### src/rtl/spi_pkg.sv
// rtl/spi_pkg.sv - shared types and constants for the SPI slave front-end
//
// Contents: state_t (main sequencer states), rd_phase_t (sub-phases of the
// READ_DATA state), RAM command codes, and width/timeout constants.
package spi_pkg;

    localparam int DATA_W    = 8;
    localparam int CMD_W     = DATA_W + 2;
    localparam int BIT_W     = $clog2(CMD_W);
    localparam int TO_CYCLES = 16;

    localparam logic [1:0] CMD_WR_ADDR = 2'b00;
    localparam logic [1:0] CMD_WR_DATA = 2'b01;
    localparam logic [1:0] CMD_RD_ADDR = 2'b10;
    localparam logic [1:0] CMD_RD_DATA = 2'b11;

    typedef enum logic [2:0] {
        IDLE      = 3'd0,
        CHK_CMD   = 3'd1,
        WRITE     = 3'd2,
        READ_ADD  = 3'd3,
        READ_DATA = 3'd4
    } state_t;

    // READ_DATA walks through these: receive the command word, wait for the
    // RAM, serialize the byte, then idle on miso=0 until ss_n rises.
    typedef enum logic [1:0] {
        RD_CMD   = 2'd0,
        RD_WAIT  = 2'd1,
        RD_SHIFT = 2'd2,
        RD_HOLD  = 2'd3
    } rd_phase_t;

endpackage

### src/rtl/spi_slave_ctrl_if.sv
// rtl/spi_slave_ctrl_if.sv - SPI pins plus RAM command/readback handshake
//
// Signals: ss_n, mosi, miso (SPI side); rx_data, rx_valid (command word to
// RAM); tx_data, tx_valid (read byte from RAM); rd_err (read timeout flag,
// present only when SPI_RD_TIMEOUT_EN is defined).
// Modports: slave (the controller), master (SPI host + RAM model).
interface spi_slave_ctrl_if;
    import spi_pkg::*;

    logic              ss_n;
    logic              mosi;
    logic              miso;
    logic [CMD_W-1:0]  rx_data;
    logic              rx_valid;
    logic [DATA_W-1:0] tx_data;
    logic              tx_valid;
`ifdef SPI_RD_TIMEOUT_EN
    logic              rd_err;

    modport slave  (input  ss_n, mosi, tx_data, tx_valid,
                    output miso, rx_data, rx_valid, rd_err);
    modport master (output ss_n, mosi, tx_data, tx_valid,
                    input  miso, rx_data, rx_valid, rd_err);
`else
    modport slave  (input  ss_n, mosi, tx_data, tx_valid,
                    output miso, rx_data, rx_valid);
    modport master (output ss_n, mosi, tx_data, tx_valid,
                    input  miso, rx_data, rx_valid);
`endif

endinterface

### src/rtl/spi_piso_tx.sv
// rtl/spi_piso_tx.sv - byte load/shift serializer driving miso
//
// Ports: clk, rst_n (async active-low); clr (drop any byte in flight);
// load/data (capture a byte); sout (current bit, MSB first, 0 when idle);
// done (high while the last bit of the byte is on sout).
module spi_piso_tx
    import spi_pkg::*;
(
    input  logic              clk,
    input  logic              rst_n,
    input  logic              clr,
    input  logic              load,
    input  logic [DATA_W-1:0] data,
    output logic              sout,
    output logic              done
);

    localparam int CNT_W = $clog2(DATA_W + 1);

    logic [DATA_W-1:0] sh;
    logic [CNT_W-1:0]  cnt;

    // cnt holds the number of bits still to present, including the one on sout.
    always_ff @(posedge clk or negedge rst_n) begin
        if (!rst_n) begin
            sh  <= '0;
            cnt <= '0;
        end else if (clr) begin
            cnt <= '0;
        end else if (load) begin
            sh  <= data;
            cnt <= CNT_W'(DATA_W);
        end else if (cnt != '0) begin
            sh  <= {sh[DATA_W-2:0], 1'b0};
            cnt <= cnt - 1'b1;
        end
    end

    assign sout = (cnt != '0) & sh[DATA_W-1];
    assign done = (cnt == CNT_W'(1));

endmodule

### src/rtl/spi_slave_ctrl.sv
// rtl/spi_slave_ctrl.sv - SPI slave deserializer and RAM command sequencer
//
// Ports: clk, rst_n (async active-low); bus (spi_slave_ctrl_if.slave):
// ss_n/mosi in, miso out, rx_data/rx_valid command strobe to RAM,
// tx_data/tx_valid read byte from RAM, rd_err read timeout flag.
// Optional: SPI_RD_TIMEOUT_EN bounds the tx_valid wait to TO_CYCLES and
// adds the sticky rd_err output; when undefined the wait is unbounded.
module spi_slave_ctrl
    import spi_pkg::*;
(
    input  logic            clk,
    input  logic            rst_n,
    spi_slave_ctrl_if.slave bus
);

    state_t            state;
    state_t            state_next;
    rd_phase_t         rd_phase;
    logic [BIT_W-1:0]  bit_cnt;
    logic [CMD_W-2:0]  shreg;
    logic              addr_rcvd;
    logic              last_bit;
    logic              cmd_phase;
    logic              piso_load;
    logic              piso_done;
    logic              piso_sout;
    logic [DATA_W-1:0] piso_data;
    logic              to_hit;

`ifdef SPI_RD_TIMEOUT_EN
    localparam int TO_W = $clog2(TO_CYCLES);
    logic [TO_W-1:0] wait_cnt;
    logic            ss_n_q;

    assign to_hit = (state == READ_DATA) && (rd_phase == RD_WAIT) && !bus.ss_n &&
                    !bus.tx_valid && (wait_cnt == TO_W'(TO_CYCLES - 1));
`else
    assign to_hit = 1'b0;
`endif

    assign last_bit  = (bit_cnt == BIT_W'(CMD_W - 1));
    // Command bits are shifted in WRITE/READ_ADD and in the first phase of READ_DATA.
    assign cmd_phase = (state != READ_DATA) || (rd_phase == RD_CMD);

    // On a timeout the serializer is fed zeros so the host still clocks 8 bits.
    assign piso_load = (state == READ_DATA) && (rd_phase == RD_WAIT) && !bus.ss_n &&
                       (bus.tx_valid || to_hit);
    assign piso_data = bus.tx_valid ? bus.tx_data : '0;

    always_ff @(posedge clk or negedge rst_n) begin
        if (!rst_n) state <= IDLE;
        else        state <= state_next;
    end

    always_comb begin
        state_next = state;
        case (state)
            IDLE: begin
                if (!bus.ss_n) state_next = CHK_CMD;
            end
            CHK_CMD: begin
                if (bus.ss_n)       state_next = IDLE;
                else if (!bus.mosi) state_next = WRITE;
                else if (addr_rcvd) state_next = READ_DATA;
                else                state_next = READ_ADD;
            end
            WRITE, READ_ADD: begin
                if (bus.ss_n || last_bit) state_next = IDLE;
            end
            READ_DATA: begin
                if (bus.ss_n) state_next = IDLE;
            end
            default: state_next = IDLE;
        endcase
    end

    always_ff @(posedge clk or negedge rst_n) begin
        if (!rst_n) begin
            bus.rx_data  <= '0;
            bus.rx_valid <= 1'b0;
            bit_cnt      <= '0;
            shreg        <= '0;
            addr_rcvd    <= 1'b0;
            rd_phase     <= RD_CMD;
`ifdef SPI_RD_TIMEOUT_EN
            wait_cnt     <= '0;
            ss_n_q       <= 1'b1;
            bus.rd_err   <= 1'b0;
`endif
        end else begin
            bus.rx_valid <= 1'b0;
`ifdef SPI_RD_TIMEOUT_EN
            ss_n_q <= bus.ss_n;
            if (ss_n_q && !bus.ss_n) bus.rd_err <= 1'b0;
`endif
            case (state)
                IDLE: begin
                    bit_cnt <= '0;
                end
                CHK_CMD: begin
                    bit_cnt  <= '0;
                    rd_phase <= RD_CMD;
                end
                WRITE, READ_ADD, READ_DATA: begin
                    // ss_n high aborts: nothing is committed, even on the last bit.
                    if (!bus.ss_n) begin
                        if (cmd_phase) begin
                            shreg   <= {shreg[CMD_W-3:0], bus.mosi};
                            bit_cnt <= bit_cnt + 1'b1;
                            if (last_bit) begin
                                bus.rx_data  <= {shreg, bus.mosi};
                                bus.rx_valid <= 1'b1;
                                bit_cnt      <= '0;
                                if (state == READ_ADD) addr_rcvd <= 1'b1;
                                if (state == READ_DATA) begin
                                    rd_phase <= RD_WAIT;
`ifdef SPI_RD_TIMEOUT_EN
                                    wait_cnt <= '0;
`endif
                                end
                            end
                        end else begin
                            case (rd_phase)
                                RD_WAIT: begin
                                    if (bus.tx_valid) begin
                                        rd_phase <= RD_SHIFT;
                                    end else if (to_hit) begin
                                        rd_phase  <= RD_SHIFT;
                                        addr_rcvd <= 1'b0;
`ifdef SPI_RD_TIMEOUT_EN
                                        bus.rd_err <= 1'b1;
                                    end else begin
                                        wait_cnt <= wait_cnt + 1'b1;
`endif
                                    end
                                end
                                RD_SHIFT: begin
                                    if (piso_done) begin
                                        rd_phase  <= RD_HOLD;
                                        addr_rcvd <= 1'b0;
                                    end
                                end
                                default: ;
                            endcase
                        end
                    end
                end
                default: ;
            endcase
        end
    end

    spi_piso_tx u_piso (
        .clk   (clk),
        .rst_n (rst_n),
        .clr   (bus.ss_n),
        .load  (piso_load),
        .data  (piso_data),
        .sout  (piso_sout),
        .done  (piso_done)
    );

    assign bus.miso = piso_sout;

endmodule
### src/flat_wrapper.sv
// flat-port wrapper written by rule: the top's interface ports become plain ports
module spi_slave_ctrl_flat import spi_pkg::*;
  (clk, rst_n, bus_ss_n, bus_mosi, bus_tx_data, bus_tx_valid, bus_miso, bus_rx_data, bus_rx_valid);
  spi_slave_ctrl_if bus_i ();
  input  logic clk;
  input  logic rst_n;
  input wire logic [$bits(bus_i.ss_n)-1:0] bus_ss_n;
  input wire logic [$bits(bus_i.mosi)-1:0] bus_mosi;
  input wire logic [$bits(bus_i.tx_data)-1:0] bus_tx_data;
  input wire logic [$bits(bus_i.tx_valid)-1:0] bus_tx_valid;
  output wire logic [$bits(bus_i.miso)-1:0] bus_miso;
  output wire logic [$bits(bus_i.rx_data)-1:0] bus_rx_data;
  output wire logic [$bits(bus_i.rx_valid)-1:0] bus_rx_valid;
  assign bus_i.ss_n = bus_ss_n;
  assign bus_i.mosi = bus_mosi;
  assign bus_i.tx_data = bus_tx_data;
  assign bus_i.tx_valid = bus_tx_valid;
  assign bus_miso = bus_i.miso;
  assign bus_rx_data = bus_i.rx_data;
  assign bus_rx_valid = bus_i.rx_valid;
  spi_slave_ctrl u_core (.clk(clk), .rst_n(rst_n), .bus(bus_i));
endmodule
### config.mk
export PLATFORM = ihp-sg13g2
export DESIGN_NAME = spi_slave_ctrl_flat
export DESIGN_NICKNAME = d
export VERILOG_FILES = /design/src/rtl/spi_pkg.sv /design/src/rtl/spi_slave_ctrl_if.sv /design/src/rtl/spi_piso_tx.sv /design/src/rtl/spi_slave_ctrl.sv /design/src/flat_wrapper.sv
export SDC_FILE = /design/constraint.sdc
export NUM_CORES = 1
export LEC_CHECK = 0
export ABC_AREA = 0
export BUFFER_PORTS_ARGS = -buffer_cell sg13g2_buf_2
export CORE_MARGIN = 17
export CORE_UTILIZATION = 51
export CTS_CLUSTER_SIZE = 8
export DETAILED_ROUTE_END_ITERATION = 6
export PLACE_DENSITY = 0.76
export SETUP_SLACK_MARGIN = 0.4
export SLEW_MARGIN = 20
export SYNTH_ARGS = -nofsm -noshare
export SYNTH_HDL_FRONTEND = slang
export SYNTH_SLANG_ARGS = --single-unit
### constraint.sdc
create_clock -name clk -period 0.96 [get_ports clk]
set_input_delay 0.096 -clock clk [delete_from_list [all_inputs] [get_ports clk]]
set_output_delay 0.096 -clock clk [all_outputs]
set_load 0.005 [all_outputs]
### ihp-sg13g2_excerpts/config.mk
# Some lines of ihp-sg13g2/config.mk
# The design's config.mk overrides what is set with ?=.
export DONT_USE_CELLS += \
sg13g2_lgcp_1 \
sg13g2_sighold \
sg13g2_slgcp_1 \
sg13g2_dfrbp_2
export IO_PLACER_V ?= Metal2
export IO_PLACER_H ?= Metal3
export CORE_MARGIN ?= 17.5
export PLACE_DENSITY ?= 0.65
export MIN_ROUTING_LAYER    ?= Metal2
export MAX_ROUTING_LAYER    ?= Metal5
### ihp-sg13g2_excerpts/tech.lef
# Some lines of ihp-sg13g2/lef/sg13g2_tech.lef
LAYER Metal1
  TYPE ROUTING ;
  DIRECTION HORIZONTAL ;
  PITCH 0.42 ;
  WIDTH 0.16 ;
END Metal1
LAYER Metal2
  TYPE ROUTING ;
  DIRECTION VERTICAL ;
  PITCH 0.48 ;
  WIDTH 0.20 ;
END Metal2
LAYER Metal3
  TYPE ROUTING ;
  DIRECTION HORIZONTAL ;
  PITCH 0.42 ;
  WIDTH 0.20 ;
END Metal3
LAYER Metal4
  TYPE ROUTING ;
  DIRECTION VERTICAL ;
  PITCH 0.48 ;
  WIDTH 0.20 ;
END Metal4
LAYER Metal5
  TYPE ROUTING ;
  DIRECTION HORIZONTAL ;
  PITCH 0.42 ;
  WIDTH 0.20 ;
END Metal5
# Some lines of ihp-sg13g2/lef/sg13g2_stdcell.lef
SITE CoreSite
  CLASS CORE ;
  SIZE 0.48 BY 3.78 ;
END CoreSite
### ihp-sg13g2_excerpts/setRC.tcl
# Some lines of ihp-sg13g2/setRC.tcl
# Resistance in kohm and capacitance in pF, per um of wire. Final timing uses extracted values instead.
set_layer_rc -layer Metal2 -resistance 2.53519E-03 -capacitance 1.69121E-04
set_layer_rc -layer Metal3 -resistance 1.54329E-03 -capacitance 1.82832E-04
set_layer_rc -layer Metal4 -resistance 6.31424E-04 -capacitance 1.66454E-04
set_layer_rc -layer Metal5 -resistance 6.84051E-04 -capacitance 8.57431E-05
set_wire_rc -signal -resistance 2.07259E-03 -capacitance 1.73072E-04
set_wire_rc -clock -resistance 2.48603E-03 -capacitance 1.44812E-04
### ihp-sg13g2_excerpts/cells.lib
/* Excerpt of the cell library that the flow read, with its values unchanged. It holds, for a
   selection of cell families, the type with the most total area after synthesis of run 1. It also
   covers part of the worst setup path after synthesis of run 1. Delay tables are given for some
   arcs of that path, cut to the rows and columns near its slews and loads. Where several tables fit
   an arc's edges, the slowest sets its delay; tables that set no delay on this path are left out.
   Other cells, attributes and tables are omitted. */
/* ihp-sg13g2/lib/sg13g2_stdcell_typ_1p20V_25C.lib */
library (sg13g2_stdcell_typ_1p20V_25C) {
  delay_model : table_lookup;
  capacitive_load_unit (1,pf);
  leakage_power_unit : "1pW";
  time_unit : "1ns";
  voltage_unit : "1V";
  nom_temperature : 25;
  nom_voltage : 1.2;
  operating_conditions (sg13g2_stdcell_typ_1p20V_25C) {
    process : 1;
    temperature : 25;
    voltage : 1.2;
  }
  lu_table_template (TIMING_DELAY_7x7ds1) {
    variable_1 : input_net_transition;
    variable_2 : total_output_net_capacitance;
  }
  cell (sg13g2_a21oi_1) {
    area : 9.072;
    cell_leakage_power : 114.477;
    pin (Y) {
      direction : "output";
      function : "!((A1*A2)+B1)";
    }
    pin (A1) {
      direction : "input";
      capacitance : 0.00301392;
      rise_capacitance : 0.00298592;
      fall_capacitance : 0.00304192;
    }
    pin (A2) {
      direction : "input";
      capacitance : 0.00304949;
      rise_capacitance : 0.00309582;
      fall_capacitance : 0.00300316;
    }
    pin (B1) {
      direction : "input";
      capacitance : 0.00287829;
      rise_capacitance : 0.0029488;
      fall_capacitance : 0.00280779;
    }
  }
  cell (sg13g2_a22oi_1) {
    area : 10.8486;
    pin (Y) {
      direction : "output";
      function : "!((A1*A2)+(B1*B2))";
      timing () {
        related_pin : "B1";
        timing_sense : negative_unate;
        timing_type : combinational;
        when : "(A1 * !A2)";
        cell_fall (TIMING_DELAY_7x7ds1) {
          index_1 ("0.0966, 0.174, 0.3294");
          index_2 ("0.001, 0.0234");
          values ( \
            "0.0650739, 0.169775", \
            "0.0807496, 0.201356", \
            "0.101953, 0.253105" \
          );
        }
      }
    }
    pin (A1) {
      direction : "input";
      capacitance : 0.00310361;
      rise_capacitance : 0.00308057;
      fall_capacitance : 0.00312665;
    }
    pin (A2) {
      direction : "input";
      capacitance : 0.00309569;
      rise_capacitance : 0.00314706;
      fall_capacitance : 0.00304433;
    }
    pin (B1) {
      direction : "input";
      capacitance : 0.00303787;
      rise_capacitance : 0.00317505;
      fall_capacitance : 0.0029007;
    }
    pin (B2) {
      direction : "input";
      capacitance : 0.00301539;
      rise_capacitance : 0.00307879;
      fall_capacitance : 0.002952;
    }
  }
  cell (sg13g2_buf_8) {
    area : 23.5872;
    pin (X) {
      direction : "output";
      function : "A";
      timing () {
        related_pin : "A";
        timing_sense : positive_unate;
        timing_type : combinational;
        cell_rise (TIMING_DELAY_7x7ds1) {
          index_1 ("0.0966, 0.174, 0.3294");
          index_2 ("0.001, 0.1872");
          values ( \
            "0.0936785, 0.167695", \
            "0.118276, 0.194256", \
            "0.153844, 0.234287" \
          );
        }
      }
    }
    pin (A) {
      direction : "input";
      capacitance : 0.00856578;
      rise_capacitance : 0.00870885;
      fall_capacitance : 0.00842272;
    }
  }
  cell (sg13g2_dfrbpq_1) {
    area : 48.9888;
    cell_leakage_power : 510.516;
    pin (Q) {
      direction : "output";
      function : "IQ";
      timing () {
        related_pin : "CLK";
        timing_sense : non_unate;
        timing_type : rising_edge;
        cell_rise (TIMING_DELAY_7x7ds1) {
          index_1 ("0.0186, 0.0966, 0.174");
          index_2 ("0.0234, 0.039");
          values ( \
            "0.221556, 0.264872", \
            "0.259702, 0.303134", \
            "0.28525, 0.328671" \
          );
        }
      }
    }
    pin (CLK) {
      direction : "input";
      capacitance : 0.00276968;
      rise_capacitance : 0.00296935;
      fall_capacitance : 0.00253673;
    }
    pin (D) {
      direction : "input";
      capacitance : 0.00141962;
      rise_capacitance : 0.00140953;
      fall_capacitance : 0.00142972;
    }
    pin (RESET_B) {
      direction : "input";
      capacitance : 0.00508666;
      rise_capacitance : 0.00509659;
      fall_capacitance : 0.00507838;
    }
    ff (IQ,IQN) {
      clear : "RESET_B'";
      clocked_on : "CLK";
      next_state : "D";
    }
  }
  cell (sg13g2_mux2_1) {
    area : 18.144;
    cell_leakage_power : 246.339;
    pin (X) {
      direction : "output";
      function : "(!S*A0)+(S*A1)";
      timing () {
        related_pin : "S";
        timing_sense : negative_unate;
        timing_type : combinational;
        when : "(A0 * !A1)";
        cell_fall (TIMING_DELAY_7x7ds1) {
          index_1 ("0.0186, 0.0966");
          index_2 ("0.001, 0.0234, 0.039");
          values ( \
            "0.138607, 0.204684, 0.240811", \
            "0.171992, 0.237997, 0.274246" \
          );
        }
      }
    }
    pin (A0) {
      direction : "input";
      capacitance : 0.00278055;
      rise_capacitance : 0.00282301;
      fall_capacitance : 0.00273808;
    }
    pin (A1) {
      direction : "input";
      capacitance : 0.00288461;
      rise_capacitance : 0.0029269;
      fall_capacitance : 0.00284232;
    }
    pin (S) {
      direction : "input";
      capacitance : 0.00505031;
      rise_capacitance : 0.00509659;
      fall_capacitance : 0.00500403;
    }
  }
  cell (sg13g2_nand3_1) {
    area : 9.072;
    cell_leakage_power : 87.1848;
    pin (Y) {
      direction : "output";
      function : "!(A*B*C)";
    }
    pin (A) {
      direction : "input";
      capacitance : 0.00287977;
      rise_capacitance : 0.00291574;
      fall_capacitance : 0.0028438;
    }
    pin (B) {
      direction : "input";
      capacitance : 0.00300949;
      rise_capacitance : 0.00311491;
      fall_capacitance : 0.00290407;
    }
    pin (C) {
      direction : "input";
      capacitance : 0.00297917;
      rise_capacitance : 0.00310025;
      fall_capacitance : 0.00285809;
    }
  }
  cell (sg13g2_nor2b_2) {
    area : 12.7008;
    pin (Y) {
      direction : "output";
      function : "!(A+!B_N)";
      timing () {
        related_pin : "B_N";
        timing_sense : positive_unate;
        timing_type : combinational;
        cell_rise (TIMING_DELAY_7x7ds1) {
          index_1 ("0.0966, 0.174, 0.3294");
          index_2 ("0.001, 0.0468");
          values ( \
            "0.116584, 0.252127", \
            "0.14183, 0.278166", \
            "0.178896, 0.316831" \
          );
        }
      }
    }
    pin (A) {
      direction : "input";
      capacitance : 0.00567165;
      rise_capacitance : 0.00582798;
      fall_capacitance : 0.00551533;
    }
    pin (B_N) {
      direction : "input";
      capacitance : 0.00268047;
      rise_capacitance : 0.00272502;
      fall_capacitance : 0.00263592;
    }
  }
  cell (sg13g2_nor3_2) {
    area : 16.3296;
    pin (Y) {
      direction : "output";
      function : "!(A+B+C)";
      timing () {
        related_pin : "C";
        timing_sense : negative_unate;
        timing_type : combinational;
        cell_rise (TIMING_DELAY_7x7ds1) {
          index_1 ("0.0186, 0.0966, 0.174");
          index_2 ("0.001, 0.0468");
          values ( \
            "0.0462979, 0.253526", \
            "0.0695274, 0.282839", \
            "0.0837911, 0.313448" \
          );
        }
      }
    }
    pin (A) {
      direction : "input";
      capacitance : 0.00575969;
      rise_capacitance : 0.00569391;
      fall_capacitance : 0.00582547;
    }
    pin (B) {
      direction : "input";
      capacitance : 0.0057518;
      rise_capacitance : 0.00575015;
      fall_capacitance : 0.00575344;
    }
    pin (C) {
      direction : "input";
      capacitance : 0.00557185;
      rise_capacitance : 0.00574315;
      fall_capacitance : 0.00540054;
    }
  }
}
==> Cells and area after synthesis of run 1, for the excerpt's cell types <==
{ "synth_cells_by_type": {"columns": ["cell_type", "count", "area_um2"], "rows": [
  ["dfrbpq_1", 42, 2057.5],
  ["mux2_1", 26, 471.7],
  ["nand3_1", 16, 145.2],
  ["a21oi_1", 11, 99.8],
  ["a22oi_1", 3, 32.5],
  ["buf_8", 1, 23.6],
  ["nor3_2", 1, 16.3],
  ["nor2b_2", 1, 12.7],
  ["types not in the excerpt (21)", 79, 718.5],
  ["total", 180, 3577.9]
]} }

==> Slew, load and delay along the worst setup path after synthesis of run 1 <==
OpenSTA, ideal clock, no wires.
{ "synth_launch": {"path_type": "register -> register", "launch_clk_at_ns": 0.0000} }
{ "synth_arcs": {"columns": ["cell_type", "pins", "edges", "input_transition_ns", "output_load_pF", "cell_delay_ns", "t_out_ns"], "rows": [
  ["dfrbpq_1", "CLK -> Q", "rise -> rise", 0.0000, 0.0236, 0.2131, 0.2131],
  ["nor2b_2", "B_N -> Y", "rise -> rise", 0.1041, 0.0209, 0.1780, 0.3911],
  ["a22oi_1", "B1 -> Y", "rise -> fall", 0.1117, 0.0082, 0.1030, 0.4941],
  ["nor3_2", "C -> Y", "fall -> rise", 0.0828, 0.0138, 0.1247, 0.6188],
  ["buf_8", "A -> X", "rise -> rise", 0.1291, 0.0473, 0.1226, 0.7414],
  ["mux2_1", "S -> X", "rise -> fall", 0.0412, 0.0014, 0.1496, 0.8910]
]} }
{ "synth_capture": {"arrival_ns": 0.8910, "required_ns": 0.8382, "path_slack_ns": -0.0528} }

==> results of run 1 <==
kinds of logic after synthesis:
family,count (synthesis)
mux,26
simple gates,70
compound gates,25
buf+inv,17
flops,42
path summary, 6_finish.rpt:
check / to
max in group asynchronous: u_core.bus.rx_data[7]
max reg2reg: u_core.bus.rx_data[2]
max: u_core.bus.rx_data[2]
min in group asynchronous: u_core.bit_cnt[2]
min: u_core.u_piso.sh[0]
min reg2reg: u_core.u_piso.sh[0]
layout make-up:
class	count	area, um^2	area share (%)
clock buffers	9	131	2.75
clock inverters	6	32.7	0.688
inverters	10	59.9	1.26
multi-input cells	121	1470	31.0
flip-flops and latches	42	2070	43.7
repair buffers	101	982	20.7
power by group through the flow:
stage               clock (mW)  sequential [mW]  combinational (mW)
floorplan                    0             2.70               0.168
global placement             0             2.72               0.263
detailed placement           0             2.73               0.275
CTS                      0.776             2.70               0.313
global route             0.867             2.71               0.368
finish                   0.777             2.70               0.338
metrics by stage:
stage	total power [mW]	TNS (ps)	std cells	setup slack (ps)	hold WS, ps
2_1_floorplan	2.87	-317	180	-35.3	193
3_3_place_gp	2.98	0	241	3.28	274
3_5_place_dp	3.01	-287	241	-34.9	278
4_1_cts	3.79	-322	279	-31.4	35.6
5_1_grt	3.95	-3740	289	-144	20.5
6_report	3.81	-1670	289	-69.2	39.4
registers in the layout, summed over array words and instances (netlist names):
name and flops:
u_core.bit_cnt 4, u_core.bus.rx_valid 1, u_core.rd_phase 2, u_core.addr_rcvd 1, u_core.state 3, u_core.shreg 9, u_core.u_piso.sh 8, u_core.bus.rx_data 10
u_core.u_piso.cnt 4
worst reg2reg max path, stage delays in order, from the launching register on:
cell,delay (ps)
dfrbpq_2,230
nor3_1,120
a22oi_1,120
nor3_2,130
buf_2,140
mux2_1,170
cell usage in the layout, fill, tap and decap left out, drive strengths merged, types with 3 or more instances in the layout:
master	n
buf	110
dfrbpq	42
mux2	26
nand3	16
inv	16
a21oi	11
nand2	11
o21ai	9
nor2	9
nor3	7
nor2b	6
nor4	5
nand2b	4
a22oi	3
timing repair:
action / 4_1_cts / 5_1_grt
endpoints found under the setup margin: 54 / 54
hold buffers: 0 / 0
pin swaps: 8 / 10
setup buffers: 23 / 10
resized for setup: 24 / 18
layer usage:
metal,GRT usage (%),part of all wire (%),vias up
Metal1,-,-,894
Metal2,18.9,58,787
Metal3,9.72,37,79
Metal4,0.0684,4.6,2
Metal5,0,0.014,-
==> results.cfg, run 1 <==
[final_layout]
finalInstanceArea_um2 = 4750
fin_util_pct = 72.0
areaGrowthSynthToFinish_pct = 32.7
final_layout_size_suffix_gt1_share_pct = 30.4
n_fill_cell = 287
nNetsFinal = 298
antenna_cells = 0

[min_path]
worstHoldPathCells = 3
min_from = bus_tx_data[0]
hold_class = in2reg

[place]
placed_cell_area_um2 = 4120
port_buffers = 24
hpwl_um = 4670
gp_congestion = 0.450

[sta]
rsz0062_at_grt = true
min_period_ps = 1030
skew_ps = 6.43
hold_violations = 0
drv_fanout = 0
layout_setup_ws_ps = -69.2
tightest_slew_ps = 227
post-route-period-util_pct = 107
relSlewSlack_pct = 90.9
fmax_mhz = 972
slew_violations = 0
setup_viol = 35

[pwr]
p_leak_nw = 149
p_int_mw = 3.17
p_seq_share_pct = 70.8
combPwrFrac_pct = 8.9
p_switching_mw = 0.648
p_per_area_nw_per_um2 = 803
ir_drop_mv = 4.24
p_sw_share_pct = 17.0
clkPwrFrac_pct = 20.4

[yosys]
syn-cell-area_um2 = 3580
ys.flop_type = dfrbpq_1
yosysSeqAreaShare_pct = 57.5
avgSynthCellArea_um2 = 19.9
yosys.area.top_type = dfrbpq_1
ys_ff_latch = 42
yosysMostFrequentCell = dfrbpq_1
syn_inst = 180
ys_types = 29
yosys-top-cells-count = dfrbpq_1 (42), mux2_1 (26), nand3_1 (16), a21oi_1 (11), nand2_1 (11)
muxShareOfSynthArea_pct = 13.2
synth_comb_area_leader = simple AND/OR/NAND/NOR gates
yosysWarnings = 1
synthTopCellsByArea = dfrbpq_1 (58%), mux2_1 (13%), nand3_1 (4.1%)
yosys.area.top_type_share_pct = 57.5
yosys.area_share.simple_pct = 18.8
synth-xor-area-share_pct = 0
syn-num-nets = 193
synth_compound_area_share_pct = 6.79

[grt]
grt_pass1_vias = 1715
grt_pass1_wl_um = 10700
grt_use_total_pct = 6.88
antenna_found_initial = 0
grt_max_degree = 9
grt_overflow = 0

[worst_setup_path]
criticalPathCategory = reg2reg
cp_slowest_cell = dfrbpq_2
path_depth = 5
crit_buf_inv = 1
slowest_delay_ps = 230
worstPathArrival_ps = 1140
cp.required_ps = 1070
crit_family = simple AND/OR/NAND/NOR gates
end_kind = flop
start_kind = flop
r2r-start = u_core.state[1]
crit_chain = nor3_1 > a22oi_1 > nor3_2 > buf_2 > mux2_1
r2r_setup_slack_ps = -70
critPathMaxFanout = 5
reg2reg_depth = 5
worstSetupStartpoint = u_core.state[1]

[floorplan]
rows = 21
dieArea_um2 = 13900
taps = 0
fp.dieH_um = 118
coreArea_um2 = 6590
pin_count = 25
start_util_pct = 54.3
die_w_um = 118

[clock_tree]
tritoncts = done
cts.sinks = 42
cts_root_buffer = buf_4
htreeDepth = 3
worstSkewPairLatency_ps = 230
cts_buffer_depth = 2
cts_buffers = 9
path_clk_slew_ps = 50

[run_status]
violations = negative setup slack
status = complete, but fails checks

[routing]
dr_total_vias = 1762
dr_wl_metal4_um = 334
wl_metal3_um = 2680
wl_per_cell_um = 24.9
drt-initial-drc-count = 143
vias_per_cell = 6.10
finalWirelength_um = 7210
wl_metal2_um = 4190
drc_errors = 0
antenna_left = 0
drtPass1Iterations = 5

[flow_run]
maxCapViolCount = 0
(Power assumes the default switching activity.)
==> run 2, diff against run 1 <==
Settings changed: CORE_UTILIZATION 51 to 52, PLACE_DENSITY 0.76 to 0.77, SYNTH_HIERARCHICAL set to 1.
==> results.cfg, run 2 <==
[yosys]
yosysSeqAreaShare_pct = 55.7
avgSynthCellArea_um2 = 19.5
yosys.area.top_type = dfrbpq_1
syn-cell-area_um2 = 3700
syn_inst = 190
yosysMostFrequentCell = dfrbpq_1
synthTopCellsByArea = dfrbpq_1 (56%), mux2_1 (9.3%), nand3_1 (3.7%)
yosysWarnings = 5
ys.flop_type = dfrbpq_1
ys_ff_latch = 42
yosys.area.top_type_share_pct = 55.7
ys_types = 33
syn-num-nets = 203
yosys-top-cells-count = dfrbpq_1 (42), mux2_1 (19), nand3_1 (15), o21ai_1 (12)

[run_status]
violations = negative setup slack
status = complete, but fails checks

[grt]
grt_use_total_pct = 7.10
antenna_found_initial = 0
grt_max_degree = 9
grt_pass1_vias = 1748
grt_pass1_wl_um = 11200
grt_overflow = 0

[sta]
drv_fanout = 0
min_period_ps = 1040
rsz0062_at_grt = true
slew_violations = 0
layout_setup_ws_ps = -81.9
skew_ps = 7.78
post-route-period-util_pct = 109
fmax_mhz = 960
hold_violations = 0
relSlewSlack_pct = 91.9
tightest_slew_ps = 202
final.setup.tns_ps = -900
setup_viol = 23

[final_layout]
n_fill_cell = 296
final-seq-area_um2 = 2080
multi_input_area_um2 = 1620
layout_common_cells = buf_1 (45), buf_2 (42), dfrbpq_1 (28)
final_common_cell = buf_1
nNetsFinal = 299
areaGrowthSynthToFinish_pct = 27.9
largestRegisters = u_core/bus.rx_data x10, u_core/shreg x9, u_core/u_piso/sh x8
final_layout_size_suffix_gt1_share_pct = 35.1
regMostFlops = u_core/bus.rx_data
antenna_cells = 0
largest_reg_flops = 10

[pwr]
p_leak_nw = 153
clkPwrFrac_pct = 20.4
ir_drop_mv = 6.81
p_int_mw = 3.16
p_sw_share_pct = 16.8
combPwrFrac_pct = 8.6
total_power_mw = 3.80
p_per_area_nw_per_um2 = 803
p_switching_mw = 0.637
p_seq_share_pct = 71.0

[flow_run]
maxCapViolCount = 0

[clock_tree]
cts.sinks = 42
htreeDepth = 3
cts_root_buffer = buf_4
worstSkewPairLatency_ps = 230
tritoncts = done
cts_buffers = 9
path_clk_slew_ps = 50
cts_buffer_depth = 2

[place]
place_ws_ps = -41.2
port_buffers = 24
hpwl_um = 4730
gp_congestion = 0.468

[min_path]
hold_class = in2reg
min_to = u_core/shreg[0]
worstHoldPathCells = 2
min_from = bus_mosi

[worst_setup_path]
slowest_delay_ps = 230
r2r_setup_slack_ps = -80
critPathMaxFanout = 8
start_kind = flop
cpMostUsedCell = nor2b_2
end_kind = flop
cp_slowest_cell = nor2b_2
crit_chain = nor2b_2 > nand2_2 > nor3_2 > nor2b_2 > a22oi_1 > nand3_1
worstPathArrival_ps = 1150
timing.rr.end = u_core/u_piso/sh[1]
criticalPathCategory = reg2reg
reg2reg_depth = 6
cp.required_ps = 1060
r2r-start = u_core/state[2]

[routing]
dr_total_vias = 1822
wl_per_cell_um = 24.3
vias_per_cell = 6.26
drt-initial-drc-count = 114
drtPass1Iterations = 4
drc_errors = 0
antenna_left = 0
finalWirelength_um = 7070

[floorplan]
fp.dieH_um = 118
taps = 0
start_util_pct = 55.4
pin_count = 25
coreArea_um2 = 6670
rows = 21
die_w_um = 118
dieArea_um2 = 14000
## run 2: power groups by stage
stage	Sequential, mW	Clock, mW	Combinational (mW)
after floorplan	2.70	0	0.174
after global placement	2.71	0	0.268
after detailed placement	2.72	0	0.283
after CTS	2.69	0.786	0.310
after global routing	2.70	0.871	0.355
final	2.69	0.776	0.327
## run 2: layout make-up
class / instances / share of cell area (%)
repair buffers: 92 / 17.6
clock inverters: 6 / 0.691
multi-input cells: 138 / 34.3
inverters: 3 / 0.384
flip-flops and latches: 42 / 44.1
clock buffers: 10 / 2.92
## run 2: worst max path at each step
stage | slack [ps] | end | cells past startpoint | from
6_report | -80 | u_core/u_piso/sh[1] | 6 | u_core/state[2]
5_1_grt | -140 | u_core/u_piso/sh[0] | 6 | u_core/state[2]
4_1_cts | -60 | bus_miso | 4 | u_core/u_piso/cnt[0]
3_5_place_dp | -40 | u_core/u_piso/sh[0] | 6 | u_core/state[2]
3_3_place_gp | -30 | u_core/u_piso/sh[3] | 6 | u_core/state[2]
2_1_floorplan | 20 | u_core/bus.rx_data[1] | 5 | u_core/bit_cnt[1]
## run 2: cell families after synthesis
group | count (synthesis) | share of synthesized area [%]
simple gates | 83 | 22.3
flops | 42 | 55.7
buf+inv | 10 | 2.70
xor+xnor | 1 | 0.393
mux | 20 | 9.87
compound gates | 34 | 9.02
## run 2: what timing repair did
action                     in CTS  in global routing
resized for setup              19                 12
setup endpoints to repair      54                 54
pin swaps                      23                 22
hold buffers                    0                  0
setup buffers                  26                  7
## run 2: through the flow
stage          cells  util, %  area (um^2)  hold WS [ps]
2_1_floorplan    190        -         3760           193
3_3_place_gp     242     62.7         4180           301
3_5_place_dp     242     62.7         4180           310
4_1_cts          284     69.6         4640          95.0
5_1_grt          291     70.9         4730          91.5
6_report         291     70.9         4730           101
## run 2: metal layers
layer / track usage [%] / wire length (um)
Metal3: 9.94 / 2850
Metal4: 0.0337 / 359
Metal2: 19.6 / 3860
Metal5: 0 / 0
## run 2: critical path: cells and delay by family (launching register included)
kind	cells	cell delay, ps
simple gates	5	620
flops	1	200
compound gates	1	100
==> run 3, diff against run 2 <==
Settings changed: CORE_UTILIZATION 52 to 57, PLACE_DENSITY 0.77 to 0.81.
Clock period 0.96 ns to 1.13 ns, I/O delays scaled along.
==> results.cfg, run 3 (synthesized netlist as in run 2, its figures left out) <==
[grt]
use_metal3_pct = 11.3
grt_pass1_wl_um = 11800
grt_use_total_pct = 8.31
busiest_layer = Metal2
grt_use_metal4_pct = 0
grt_use_metal2_pct = 23.4
grt_pass1_vias = 1775
grt_overflow = 0
antenna_found_initial = 0
grt_max_degree = 9

[floorplan]
dieArea_um2 = 13100
pin_count = 25
start_util_pct = 61.0
fp.dieH_um = 115
die_w_um = 115
rows = 20
taps = 0
coreArea_um2 = 6060

[place]
gp_congestion = 0.471
place_ws_ps = 31.7
port_buffers = 24
placed_cells = 226
hpwl_um = 4950

[sta]
min_period_ps = 1090
hold_violations = 0
rsz0062_at_grt = true
drv_fanout = 0
slew_violations = 0
tightest_slew_ps = 413
post-route-period-util_pct = 96.1
skew_ps = 8.29
setup_viol = 0
fmax_mhz = 920
final.setup.tns_ps = 0
relSlewSlack_pct = 83.5
layout_setup_ws_ps = 43.6

[final_layout]
largest_reg_flops = 10
final_common_cell = buf_1
antenna_cells = 0
regMostFlops = u_core/bus.rx_data
nNetsFinal = 292
final_cells = 283
layout_common_cells = buf_1 (42), buf_2 (37), dfrbpq_1 (30)
fin_util_pct = 76.6
final_layout_size_suffix_gt1_share_pct = 32.2
largestRegisters = u_core/bus.rx_data x10, u_core/shreg x9, u_core/u_piso/sh x8
areaGrowthSynthToFinish_pct = 25.7

[pwr]
clkPwrFrac_pct = 20.4
p_leak_nw = 124
p_per_area_nw_per_um2 = 701
p_seq_share_pct = 70.4
p_int_mw = 2.69
p_sw_share_pct = 17.5
ir_drop_mv = 9.38
p_switching_mw = 0.569
combPwrFrac_pct = 9.2

[worst_setup_path]
crit_chain = nor2b_2 > nand2_2 > nor3_2 > nor2b_2 > a22oi_1 > nand3_1
criticalPathCategory = reg2reg
worstPathArrival_ps = 1200
cp_slowest_cell = nor2b_2
start_kind = flop
cpMostUsedCell = nor2b_2
critPathMaxFanout = 8
end_kind = flop
cp.required_ps = 1240
slowest_delay_ps = 250

[routing]
drtPass1Iterations = 4
vias_per_cell = 6.75
wl_metal3_um = 3030
wl_per_cell_um = 27.8
dr_total_vias = 1911
drt-initial-drc-count = 179
antenna_left = 0
dr_wl_metal4_um = 729
wl_metal2_um = 4070
drc_errors = 0
finalWirelength_um = 7860

[clock_tree]
htreeDepth = 3
cts.sinks = 42
tritoncts = done
cts_buffers = 9
path_clk_slew_ps = 50
cts_buffer_depth = 2
cts_root_buffer = buf_4
worstSkewPairLatency_ps = 230

[flow_run]
maxCapViolCount = 0

[run_status]
status = finished clean

[min_path]
hold_class = in2reg
==> run 3: layout make-up <==
type | count | area [um^2]
Sequential cell | 42 | 2080
Multi-Input combinational cell | 138 | 1600
Fill cell | 242 | 1420
Timing Repair Buffer | 85 | 782
Clock buffer | 9 | 131
Clock inverter | 6 | 32.7
Inverter | 3 | 18.1
==> run 3: critical path, delay by kind of cell (launching register included) <==
kind | cells | cell delay [ps]
flops | 1 | 200
simple gates | 5 | 660
compound gates | 1 | 110
==> run 3: worst paths after layout <==
path	from	to	slack, ps	depth (start not counted)
max	u_core/state[2]	u_core/u_piso/sh[3]	40	6
min	bus_mosi	u_core/shreg[0]	110	2
max reg2reg	u_core/state[2]	u_core/u_piso/sh[3]	40	6
min reg2reg	u_core/bus.rx_data[3]	u_core/bus.rx_data[3]	320	1
max in group asynchronous	rst_n	u_core/bus.rx_data[5]	620	3
min in group asynchronous	rst_n	u_core/rd_phase[0]	150	1
==> run 3: routing by layer <==
metal	up-vias	share of wire, %
Metal5	-	0.36
Metal4	6	9.3
Metal3	131	39
Metal2	885	52
Metal1	889	-
==> run 3: what timing repair did <==
action,in CTS,in global routing
setup endpoints to repair,43,43
pin swaps,18,19
hold buffers,0,0
setup buffers,35,7
gates resized for setup,19,11
gates cloned,0,0
==> run 3: per-stage QoR <==
stage,total power [mW],hold slack [ps],cell area [um^2]
floorplan,2.44,210,3760
global placement,2.52,302,4030
detailed placement,2.54,306,4030
CTS,3.24,99.9,4540
global route,3.36,95.2,4640
finish,3.26,113,4640
==> run 3: power groups by stage <==
stage          registers, mW  logic (mW)  clock network, mW
2_1_floorplan           2.29       0.148                  0
3_3_place_gp            2.32       0.200                  0
3_5_place_dp            2.33       0.215                  0
4_1_cts                 2.29       0.277              0.674
5_1_grt                 2.30       0.321              0.733
6_report                2.29       0.300              0.663
